File: src/rtl/uart_rx_fifo.sv
// UART receiver with false-start filtering and error detection,
// feeding a first-word-fall-through receive FIFO.
module uart_rx_fifo #(
  parameter int CLK_FREQ   = 100000000,
  parameter int BAUD_RATE  = 115200,
  parameter int DATA_BITS  = 8,
  parameter int PARITY     = 0,
  parameter int STOP_BITS  = 1,
  parameter int FIFO_DEPTH = 16
) (
  input  logic                 iClk,
  input  logic                 iRst,
  input  logic                 iRx,
  input  logic                 iRxReady,
  input  logic                 iClrErr,
  output logic [DATA_BITS-1:0] oRxData,
  output logic                 oRxValid,
  output logic                 oParityErr,
  output logic                 oFrameErr,
  output logic                 oOverrun,
  output logic [$clog2(FIFO_DEPTH+1)-1:0] oFifoCount
);

  localparam int CLKS_PER_BIT = CLK_FREQ / BAUD_RATE;
  localparam int CNT_W = $clog2(CLKS_PER_BIT);
  localparam int PTR_W = $clog2(FIFO_DEPTH);
  localparam int OCC_W = $clog2(FIFO_DEPTH + 1);

  typedef logic [CNT_W-1:0] cnt_t;
  localparam cnt_t MID_BIT  = cnt_t'(CLKS_PER_BIT / 2 - 1);
  localparam cnt_t FULL_BIT = cnt_t'(CLKS_PER_BIT - 1);
  localparam logic [3:0] LAST_DATA = 4'(DATA_BITS - 1);
  localparam logic [3:0] LAST_STOP = 4'(STOP_BITS - 1);
  localparam logic [OCC_W-1:0] DEPTH = OCC_W'(FIFO_DEPTH);

  typedef enum logic [2:0] {
    Idle, Start, Data, ParityBit, Stop, WaitHigh
  } state_t;

  state_t state, stateNext;
  logic sync1, rxS;
  cnt_t clkCnt;
  logic [3:0] bitIdx;
  logic [DATA_BITS-1:0] shiftReg;
  logic parTag, stopErr, pushReg, frameErr;
  logic tick, lastStop, stopBad;

  assign tick     = (clkCnt == FULL_BIT);
  assign lastStop = (bitIdx == LAST_STOP);
  assign stopBad  = stopErr | ~rxS;

  always_comb begin
    stateNext = state;
    unique case (state)
      Idle:
        if (!rxS) stateNext = Start;
      Start:
        if (clkCnt == MID_BIT)
          stateNext = rxS ? Idle : Data;
      Data:
        if (tick && bitIdx == LAST_DATA)
          stateNext = (PARITY != 0) ? ParityBit : Stop;
      ParityBit:
        if (tick) stateNext = Stop;
      Stop:
        if (tick && lastStop)
          stateNext = rxS ? Idle : WaitHigh;
      WaitHigh:
        if (rxS) stateNext = Idle;
      default:
        stateNext = Idle;
    endcase
  end

  always_ff @(posedge iClk) begin
    if (iRst) begin
      state    <= Idle;
      sync1    <= 1'b1;
      rxS      <= 1'b1;
      clkCnt   <= '0;
      bitIdx   <= '0;
      shiftReg <= '0;
      parTag   <= 1'b0;
      stopErr  <= 1'b0;
      pushReg  <= 1'b0;
      frameErr <= 1'b0;
    end else begin
      sync1    <= iRx;
      rxS      <= sync1;
      state    <= stateNext;
      pushReg  <= 1'b0;
      frameErr <= 1'b0;
      if (state != stateNext || tick)
        clkCnt <= '0;
      else
        clkCnt <= clkCnt + 1'b1;
      if (state == Start) begin
        bitIdx  <= '0;
        parTag  <= 1'b0;
        stopErr <= 1'b0;
      end
      if (tick) begin
        unique case (state)
          Data: begin
            shiftReg <= {rxS, shiftReg[DATA_BITS-1:1]};
            bitIdx <= (bitIdx == LAST_DATA) ? 4'd0
                                            : bitIdx + 4'd1;
          end
          ParityBit:
            parTag <= (PARITY == 1) ? ~(^shiftReg ^ rxS)
                                    : (^shiftReg ^ rxS);
          Stop: begin
            if (lastStop) begin
              frameErr <= stopBad;
              pushReg  <= ~stopBad;
              bitIdx   <= '0;
            end else begin
              stopErr <= stopBad;
              bitIdx  <= bitIdx + 4'd1;
            end
          end
          default: ;
        endcase
      end
    end
  end

  // Each entry holds {parity tag, data}.
  logic [DATA_BITS:0] mem [FIFO_DEPTH];
  logic [PTR_W-1:0] wrPtr, rdPtr;
  logic [OCC_W-1:0] count;
  logic overrun, pop, full, wrEn, lost;

  assign oRxValid = (count != '0);
  assign pop  = oRxValid & iRxReady;
  assign full = (count == DEPTH);
  assign wrEn = pushReg & (~full | pop);
  assign lost = pushReg & full & ~pop;

  always_ff @(posedge iClk) begin
    if (wrEn) mem[wrPtr] <= {parTag, shiftReg};
  end

  always_ff @(posedge iClk) begin
    if (iRst) begin
      wrPtr   <= '0;
      rdPtr   <= '0;
      count   <= '0;
      overrun <= 1'b0;
    end else begin
      if (wrEn) wrPtr <= wrPtr + 1'b1;
      if (pop)  rdPtr <= rdPtr + 1'b1;
      if (wrEn && !pop)
        count <= count + 1'b1;
      else if (pop && !wrEn)
        count <= count - 1'b1;
      if (lost)
        overrun <= 1'b1;
      else if (iClrErr)
        overrun <= 1'b0;
    end
  end

  // Gate the head so outputs read zero while empty.
  assign {oParityErr, oRxData} =
    oRxValid ? mem[rdPtr] : '0;
  assign oFrameErr  = frameErr;
  assign oOverrun   = overrun;
  assign oFifoCount = count;

endmodule

File: config.mk
export PLATFORM = asap7
export DESIGN_NAME = uart_rx_fifo
export DESIGN_NICKNAME = d
export VERILOG_FILES = /design/src/rtl/uart_rx_fifo.sv
export SDC_FILE = /design/constraint.sdc
export NUM_CORES = 1
export LEC_CHECK = 0
export BUFFER_PORTS_ARGS = -buffer_cell BUFx2_ASAP7_75t_R
export CAP_MARGIN = 10
export CORE_MARGIN = 1.5
export CORE_UTILIZATION = 60
export CORNER = BC
export DETAILED_ROUTE_END_ITERATION = 7
export HOLD_SLACK_MARGIN = 2.0
export PLACE_DENSITY_LB_ADDON = 0.12
export SYNTH_ARGS = -nofsm -noshare
export SYNTH_HDL_FRONTEND = slang
export SYNTH_SLANG_ARGS = --single-unit
File: constraint.sdc
# times in ps, capacitances in fF
create_clock -name iClk -period 300 [get_ports iClk]
set_input_delay 30 -clock iClk [delete_from_list [all_inputs] [get_ports iClk]]
set_output_delay 30 -clock iClk [all_outputs]
set_load 0.5 [all_outputs]
==> results of run 1 <==
-- worst max-delay path, cell delays in order (launching register included) --
cell,delay [ps]
DFFHQNx3,58
BUFx12f,18
BUFx12f,16
NAND2x1,7
OA211x2,26
OR3x1,22
AND3x1,15
OA21x2,18
BUFx2,13
-- cell type report --
| type | count | area [um^2] |
|---|---|---|
| fill | 1206 | 76.30 |
| multi-input combinational | 695 | 70.14 |
| sequential | 193 | 56.31 |
| timing repair buffer | 77 | 7.596 |
| inverter | 110 | 4.855 |
| clock buffer | 19 | 3.718 |
| tap | 110 | 3.208 |
| clock inverter | 13 | 2.406 |
-- per-stage QoR --
stage	power, mW	setup slack, ps	area [um^2]
floorplan	1.679	31.48	138.0
global placement	1.836	32.17	140.1
detailed placement	1.839	28.93	140.1
CTS	2.617	1.846	147.2
global route	2.704	-4.641	148.2
finish	2.639	1.399	148.2
-- cell families (layout without fill, tap and decap cells) --
logic type      count (synthesis)  in the layout  share of synthesized area
flops                         193            193                     0.4078
simple gates                  386            386                     0.2508
buf+inv                       193            219                    0.08389
fa+ha+maj                       2              2                   0.002958
compound gates                288            288                     0.2324
xor+xnor                       19             19                    0.02208
-- worst paths after layout --
check / slack, ps / startpoint / cells past startpoint / end
setup / recovery: 1 / flip-flop / 8 / oRxData[7]
hold / removal: 5 / iRst / 4 / parTag$_SDFF_PP0_
setup reg to reg: 31 / oFifoCount[1]$_SDFFE_PP0P_ / 9 / oFifoCount[3]$_SDFFE_PP0P_
hold reg to reg: 31 / sync1$_SDFF_PP1_ / 1 / rxS$_SDFF_PP1_
-- Yosys cell counts --
library cell    n  area (um^2)
DFFHQNx1      193        56.28
NAND2x1       139        12.16
AND3x1        138        12.07
INVx1         108        4.724
AOI21x1        99        11.55
OA211x2        83        9.681
OA21x2         65        6.634
BUFx2          64        4.666
OR3x1          46        4.024
AO21x1         31        2.712
AND4x1         14        1.429
XNOR2x2        13        2.085
BUFx3          12        1.050
NOR2x1         12        1.050
AND2x2         11       0.9623
OR2x2           8       0.6998
BUFx6f          7        1.021
NAND2x2         6       0.8748
XOR2x2          6       0.9623
OR4x1           5       0.5103
OAI21x1         3       0.3499
AND3x2          2       0.2041
AO32x1          2       0.2333
AOI211x1        2       0.3499
FAx1            2       0.4082
INVx2           2       0.1166
OR5x1           2       0.2333
AND4x2          1       0.1166
AND5x1          1       0.1166
AOI221x1        1       0.2041
NOR3x1          1       0.1604
OA31x2          1       0.2187
OAI22x1         1       0.1458
-- report_power, final --
group / total, mW / switching (mW) / leakage, nW / internal, mW
sequential: 1.04 / 0.0319 / 26.7 / 1.01
combinational: 0.808 / 0.330 / 76.3 / 0.478
clock: 0.793 / 0.412 / 4.66 / 0.381
-- registers in the layout, summed over array words and instances (netlist names), named ones only --
register / flops
shiftReg: 8
state: 3
pushReg: 1
bitIdx: 4
mem: 144
oFrameErr: 1
oOverrun: 1
stopErr: 1
clkCnt: 10
oFifoCount: 5
sync1: 1
wrPtr: 4
parTag: 1
rxS: 1
rdPtr: 4
-- repair_timing --
item,CTS,global route
setup buffers,4,0
resized for setup,3,18
hold buffers,7,0
hold endpoints to repair,7,0
cloned,0,2
endpoints found under the setup margin,9,9
-- metal layers --
| layer | GRT usage | vias up |
|---|---|---|
| M1 | - | 3700 |
| M6 | 0 | 0 |
| M5 | 0.01689 | 0 |
| M4 | 0.01854 | 33 |
| M3 | 0.1856 | 429 |
| M7 | 0 | - |
| M2 | 0.2441 | 5110 |
==> metrics.txt, run 1 <==
Worst EP arrival=269 ps; Rel. slew slack=0.6773; most common cell after layout, fill and taps aside=DFFHQNx1; CTS buffer count=17; Setup CP Type=reg2out; VDD IR max=6.325 mV; htree depth=4; GP Congestion=~0.55; sequential area share after synthesis=0.4078; setup TNS=0 ps; Worst Hold Margin=5.435 ps; chip width=between 15 and 20 um; crit end category=primary output; power per cell area=17800 mW/mm^2; placed wire-length estimate=1735 um; crit path time final=298.6 ps; period utilization=0.9953; CP Data Required Time=270 ps; DIE AREA=330.0 um^2; FMAX=3349 MHz; io pins=22; Setup-failing EPs final=0; share of layout cells above drive strength 1=0.2791; wire per inst=approximately 2.1 um; placed cells=1172; worst-case clock buffer depth=2; TritonRoute pass-1 iters=4; Die H=18.17 um; vias=9272; syn nets=1088; routed vias/inst=about 7.6; Worst-Skew Late Latency=66 ps; DR DRC count=0; clock slew at reported path FFs=roughly 17 ps; Syn Inst Count=1081; # port buffers=21; Post-Syn Area=138.0 um^2; Netlist cell types=33; DRT M2 WL=1111 um; crit-path max FO=18; Area Growth Syn to Fin=7.417%; First DRT Iteration DRCs=216; first-pass GRT wire length=4066 um; Core ar.=224.5 um^2; Root Driver=BUFx4; Leak=107.7 nW; outcome=complete, no violations; grt ovf=0; initial core utilization=0.6146; Final Max Tran Viols=0; Post-DRT Antenna Nets=0; row count=55; final hold violation count=0; worst hold path class=in2reg; # diodes=0; DR top layer=M5; unrepaired setup endpoints after global routing=yes; CTS sink count=193; largest net degree at the start of global routing=37; maxcap violations=0; synthesized area per cell=approximately 0.13 um^2; TritonCTS clock tree=built; Startpoint Class=flip-flop; Routed WL=around 2600 um; vias in the first global route=7999; post-route insts no fill=1217; skew final=approximately 5.7 ps; Slew @ Worst Pin=103.3 ps; Final Net Count=around 1100; Synth Register Bits=193; GRT Resource Usage Total=0.09558; post-layout util=0.6602; WL M3=1251 um; DR WL M4=220 um; most frequent cells in the layout=192 x DFFHQNx1, 139 x NAND2x1, 138 x AND3x1; Synth warnings=1
Power figures use the tool's default switching activity.
==> run 2: changes to the inputs <==
- CELL_PAD_IN_SITES_DETAIL_PLACEMENT: not set -> 0
- CELL_PAD_IN_SITES_GLOBAL_PLACEMENT: not set -> 2
- CORE_UTILIZATION: 60 -> 42
==> metrics.txt, run 2 (synthesis gave the netlist of run 1 again) <==
outcome=complete, no violations; Worst Hold Margin=5.410 ps; most common cell after layout, fill and taps aside=DFFHQNx1; clock slew at reported path FFs=16 ps; Root Driver=BUFx4; Multi-input gate area=70.20 um^2; R2R setup slack=~37 ps; first-pass GRT wire length=4563 um; CP Data Required Time=270 ps; htree depth=4; WL M3=1396 um; vias=9291; DRT M2 WL=1388 um; crit end category=primary output; unrepaired setup endpoints after global routing=yes; initial core utilization=0.4281; Worst-Skew Late Latency=65 ps; Final Net Count=1104; Area Growth Syn to Fin=8.082%; crit-path max FO=15; period utilization=0.9980; GP Congestion=0.5917; FMAX=about 3300 MHz; Biggest register=mem; Slew @ Worst Pin=approximately 110 ps; io pins=22; reg2reg path depth=10; grt ovf=0; Place WS=31.82 ps; DR WL M4=161 um; TritonRoute pass-1 iters=4; share of layout cells above drive strength 1=0.2820; Post-DRT Antenna Nets=0; Worst R2R Start=oFifoCount[0]$_SDFFE_PP0P_; Core ar.=322.4 um^2; crit path time final=299.4 ps; chip width=about 21 um; row count=66; Rel. slew slack=0.6416; placed wire-length estimate=1940 um; worst-case clock buffer depth=2; Routed WL=2994 um; Largest regs=mem x144, clkCnt x10, shiftReg x8; placed cells=1193; FILL cells=1710; total power=2.755 mW; CTS buffer count=17; First DRT Iteration DRCs=175; Final Max Tran Viols=0; GRT Resource Usage Total=0.08043; Die H=21.13 um; Setup crit end=oRxData[6]; DR DRC count=0; maxcap violations=0; Reg-to-Reg End=oFifoCount[4]$_SDFFE_PP0P_; Startpoint Class=flip-flop; vias in the first global route=8219; CTS sink count=about 190; Setup-failing EPs final=0; Setup CP Type=reg2out; power per cell area=between 15000 and 20000 mW/mm^2; VDD IR max=approximately 5.8 mV; # port buffers=21; Leak=approximately 110 nW; post-route insts no fill=roughly 1200; DIE AREA=446.3 um^2; wire per inst=2.411 um; register area=about 56 um^2; most frequent cells in the layout=191 x DFFHQNx1, 138 x NAND2x1, 138 x AND3x1; setup TNS=0 ps; Worst EP arrival=269 ps; flip-flop count of the largest register after layout=144; final critical-path setup slack=between 0.6 and 0.7 ps; skew final=4.757 ps; routed vias/inst=7.481; largest net degree at the start of global routing=31; # diodes=0; worst hold path class=in2reg; TritonCTS clock tree=built; final hold violation count=0
-- run 2: changes by cell type in the layout (fill, tap and decap cells not counted), sizes merged --
cell | before | now
BUF | 96 | 104
CKINVDC | 5 | 0
-- run 2: area by class of cell --
cell class,instances,share of cell area
Clock inverter,8,0.004888
Clock buffer,24,0.03412
Inverter,110,0.03245
Tap cell,132,0.02581
Timing Repair Buffer,80,0.05445
Multi-Input combinational cell,695,0.4707
Sequential cell,193,0.3776
-- run 2: how the worst min path moves through the flow --
stage,startpoint,to,slack (ps),cells after the start
after floorplan,sync1$_SDFF_PP1_,rxS$_SDFF_PP1_,30,1
after global placement,sync1$_SDFF_PP1_,rxS$_SDFF_PP1_,30,1
after detailed placement,sync1$_SDFF_PP1_,rxS$_SDFF_PP1_,31,1
after CTS,iRst,bitIdx[2]$_SDFF_PP0_,4,4
after global routing,iRst,bitIdx[2]$_SDFF_PP0_,3,4
final,iRst,bitIdx[2]$_SDFF_PP0_,5,4
-- run 2: metal layers --
metal	vias up	share of wire	GRT usage
M5	0	0.016	0.01518
M4	39	0.054	0.01780
M7	-	0	0
M6	0	0	0
M2	5248	0.46	0.2067
M3	298	0.47	0.1517
M1	3706	-	-
-- run 2: repair_timing --
action | CTS | global route
hold buffers | 7 | 0
setup buffers | 5 | 0
endpoints found under the hold margin | 7 | 0
gates resized for setup | 17 | 7
pin swaps | 2 | 3
setup endpoints to repair | 9 | 9
gates cloned | 4 | 1
-- run 2: critical path, cell delays in order (launching register included) --
cell	delay, ps
DFFHQNx3	56
BUFx6f	21
BUFx12f	18
NAND2x1	7
OA211x2	27
OR3x1	21
AND3x1	17
OA21x2	19
BUFx2	13
-- run 2: metrics by stage --
| step | instance area [um^2] | util |
|---|---|---|
| after global placement | 140.6 | 0.4361 |
| after detailed placement | 140.6 | 0.4361 |
| final | 149.2 | 0.4627 |
| after CTS | 148.6 | 0.4610 |
| after global routing | 149.2 | 0.4627 |
| after floorplan | 138.0 | - |
-- run 2: power breakdown --
part           switching [mW]  total (mW)  internal, mW
combinational           0.350       0.839         0.489
clock                   0.383       0.879         0.496
sequential             0.0290        1.04          1.01
total                   0.762        2.75          1.99
==> run 3: changes to the inputs <==
- CORE_UTILIZATION: 42 -> 38
- clock period: 300 -> 250 ps (I/O delays scaled with it)
==> metrics.txt, run 3 (synthesis gave the netlist of run 1 again) <==
outcome=finished, violations left; violated checks=negative setup slack; R2R setup slack=~9.9 ps; DR top layer=M5; chip width=22.06 um; grt ovf=0; GP Congestion=0.5538; Final Cell Area=152.6 um^2; Biggest register=mem; wire per inst=2.532 um; FILL cells=roughly 1800; Switching Power=912.2 uW; Routed WL=3228 um; final hold violation count=0; Core ar.=359.3 um^2; GRT Resource Usage Total=0.08087; clock share of power=0.316; Worst R2R Start=oFifoCount[1]$_SDFFE_PP0P_; final critical-path setup slack=-39.62 ps; placed wire-length estimate=approximately 2100 um; # diodes=0; Setup CP Type=reg2out; worst hold path class=in2reg; post-route insts no fill=1275; Leak=114.5 nW; maxcap violations=0; DR DRC count=0; Reg-to-Reg End=oFifoCount[3]$_SDFFE_PP0P_; TritonCTS clock tree=built; CP Data Required Time=~230 ps; FMAX=approximately 3500 MHz; Worst-Skew Late Latency=about 65 ps; Worst EP arrival=between 200 and 300 ps; placed cells=1220; share of layout cells above drive strength 1=0.3022; io pins=22; Root Driver=BUFx4; DRT M2 WL=approximately 1400 um; most frequent cells in the layout=190 x DFFHQNx1, 138 x AND3x1, 135 x NAND2x1; routed vias/inst=7.386; sequential fraction of design power=0.367; hold path depth=5; Startpoint Class=flip-flop; Place WS=5.549 ps; initial core utilization=0.3841; worst-case clock buffer depth=2; largest net degree at the start of global routing=33; Rel. slew slack=0.6290; sw frac=0.2706; hold_sp=iRx; flip-flop count of the largest register after layout=144; Final Max Tran Viols=0; CTS buffer count=17; Area Growth Syn to Fin=10.57%; WL M3=approximately 1600 um; most common cell after layout, fill and taps aside=DFFHQNx1; worst hold path endpoint=sync1$_SDFF_PP1_; vias in the first global route=8542; crit-path max FO=16; DIE AREA=486.5 um^2; htree depth=4; first-pass GRT wire length=4881 um; period utilization=1.158; vias=9417; setup TNS=-343.6 ps; Slew @ Worst Pin=around 120 ps; Post-DRT Antenna Nets=0; skew final=4.481 ps; CTS sink count=just under 200; DR WL M4=148 um; First DRT Iteration DRCs=around 210; Worst Hold Margin=9.548 ps; TritonRoute pass-1 iters=4; clock slew at reported path FFs=15 ps; # port buffers=21; unrepaired setup endpoints after global routing=yes; VDD IR max=6.285 mV; post-layout util=0.4247; P_int=about 2.5 mW; power per cell area=22090 mW/mm^2; crit path time final=289.6 ps; crit end category=primary output; Die H=22.06 um; Final Net Count=approximately 1100; total power=3.371 mW; combinational power share=0.318; Largest regs=mem x144, clkCnt x10, shiftReg x8; row count=70; reg2reg path depth=9; Setup-failing EPs final=9; Post-DP Area=143.0 um^2
## run 3: changes by cell type in the layout (fill, tap and decap cells not counted), moves of 2 or more
| cell | change |
|---|---|
| INVx6 | -2 |
| BUFx12 | -2 |
| INVx3 | -2 |
| BUFx12f | +3 |
| BUFx2 | +6 |
| BUFx4f | +2 |
| BUFx6f | +11 |
| NAND2x2 | +3 |
| NAND2x1 | -3 |
| BUFx3 | +11 |
## run 3: final cells by class
class	instances	area, um^2	share of cell area
multi-input combinational	695	70.38	0.4613
sequential	193	56.34	0.3692
timing repair buffer	105	11.07	0.07253
clock buffer	28	5.511	0.03612
inverter	110	4.855	0.03182
tap	140	4.082	0.02676
clock inverter	4	0.3499	0.002293
## run 3: worst max path at each step
stage                                          start                    endpoint  slack (ps)  cells after the start
after floorplan           oFifoCount[1]$_SDFFE_PP0P_  oFifoCount[4]$_SDFFE_PP0P_          -9                     10
after global placement    oFifoCount[1]$_SDFFE_PP0P_  oFifoCount[4]$_SDFFE_PP0P_           7                     10
after detailed placement  oFifoCount[1]$_SDFFE_PP0P_  oFifoCount[3]$_SDFFE_PP0P_           6                      9
after CTS                                  flip-flop                  oRxData[1]         -40                      8
after global routing                       flip-flop                  oRxData[7]         -50                      8
final                                      flip-flop                  oRxData[6]         -40                      7
## run 3: what timing repair did
| item | 4_1_cts | 5_1_grt |
|---|---|---|
| setup buffers | 5 | 0 |
| cloned | 7 | 0 |
| pin swaps | 11 | 4 |
| endpoints found under the hold margin | 8 | 0 |
| hold buffers | 11 | 0 |
| resized for setup | 40 | 2 |
| setup endpoints to repair | 9 | 9 |
## run 3: routing by layer
layer,vias up,track usage
M6,0,0
M2,5308,0.1918
M1,3756,-
M7,-,0
M4,44,0.01568
M5,0,0.01501
M3,309,0.1690
## run 3: critical path, cell delays in order, from the launching register on
cell,delay [ps]
DFFHQNx3,54
BUFx12f,19
BUFx6f,22
OA211x2,26
OR3x1,24
AND3x1,16
OA21x2,17
BUFx2,13
## run 3: power by group through the flow
stage / logic, mW / registers [mW] / clock network (mW)
3_5_place_dp: 0.983 / 1.28 / 0
4_1_cts: 1.08 / 1.24 / 1.08
2_1_floorplan: 0.741 / 1.28 / 0
3_3_place_gp: 0.987 / 1.28 / 0
5_1_grt: 1.12 / 1.24 / 1.11
6_report: 1.07 / 1.24 / 1.06
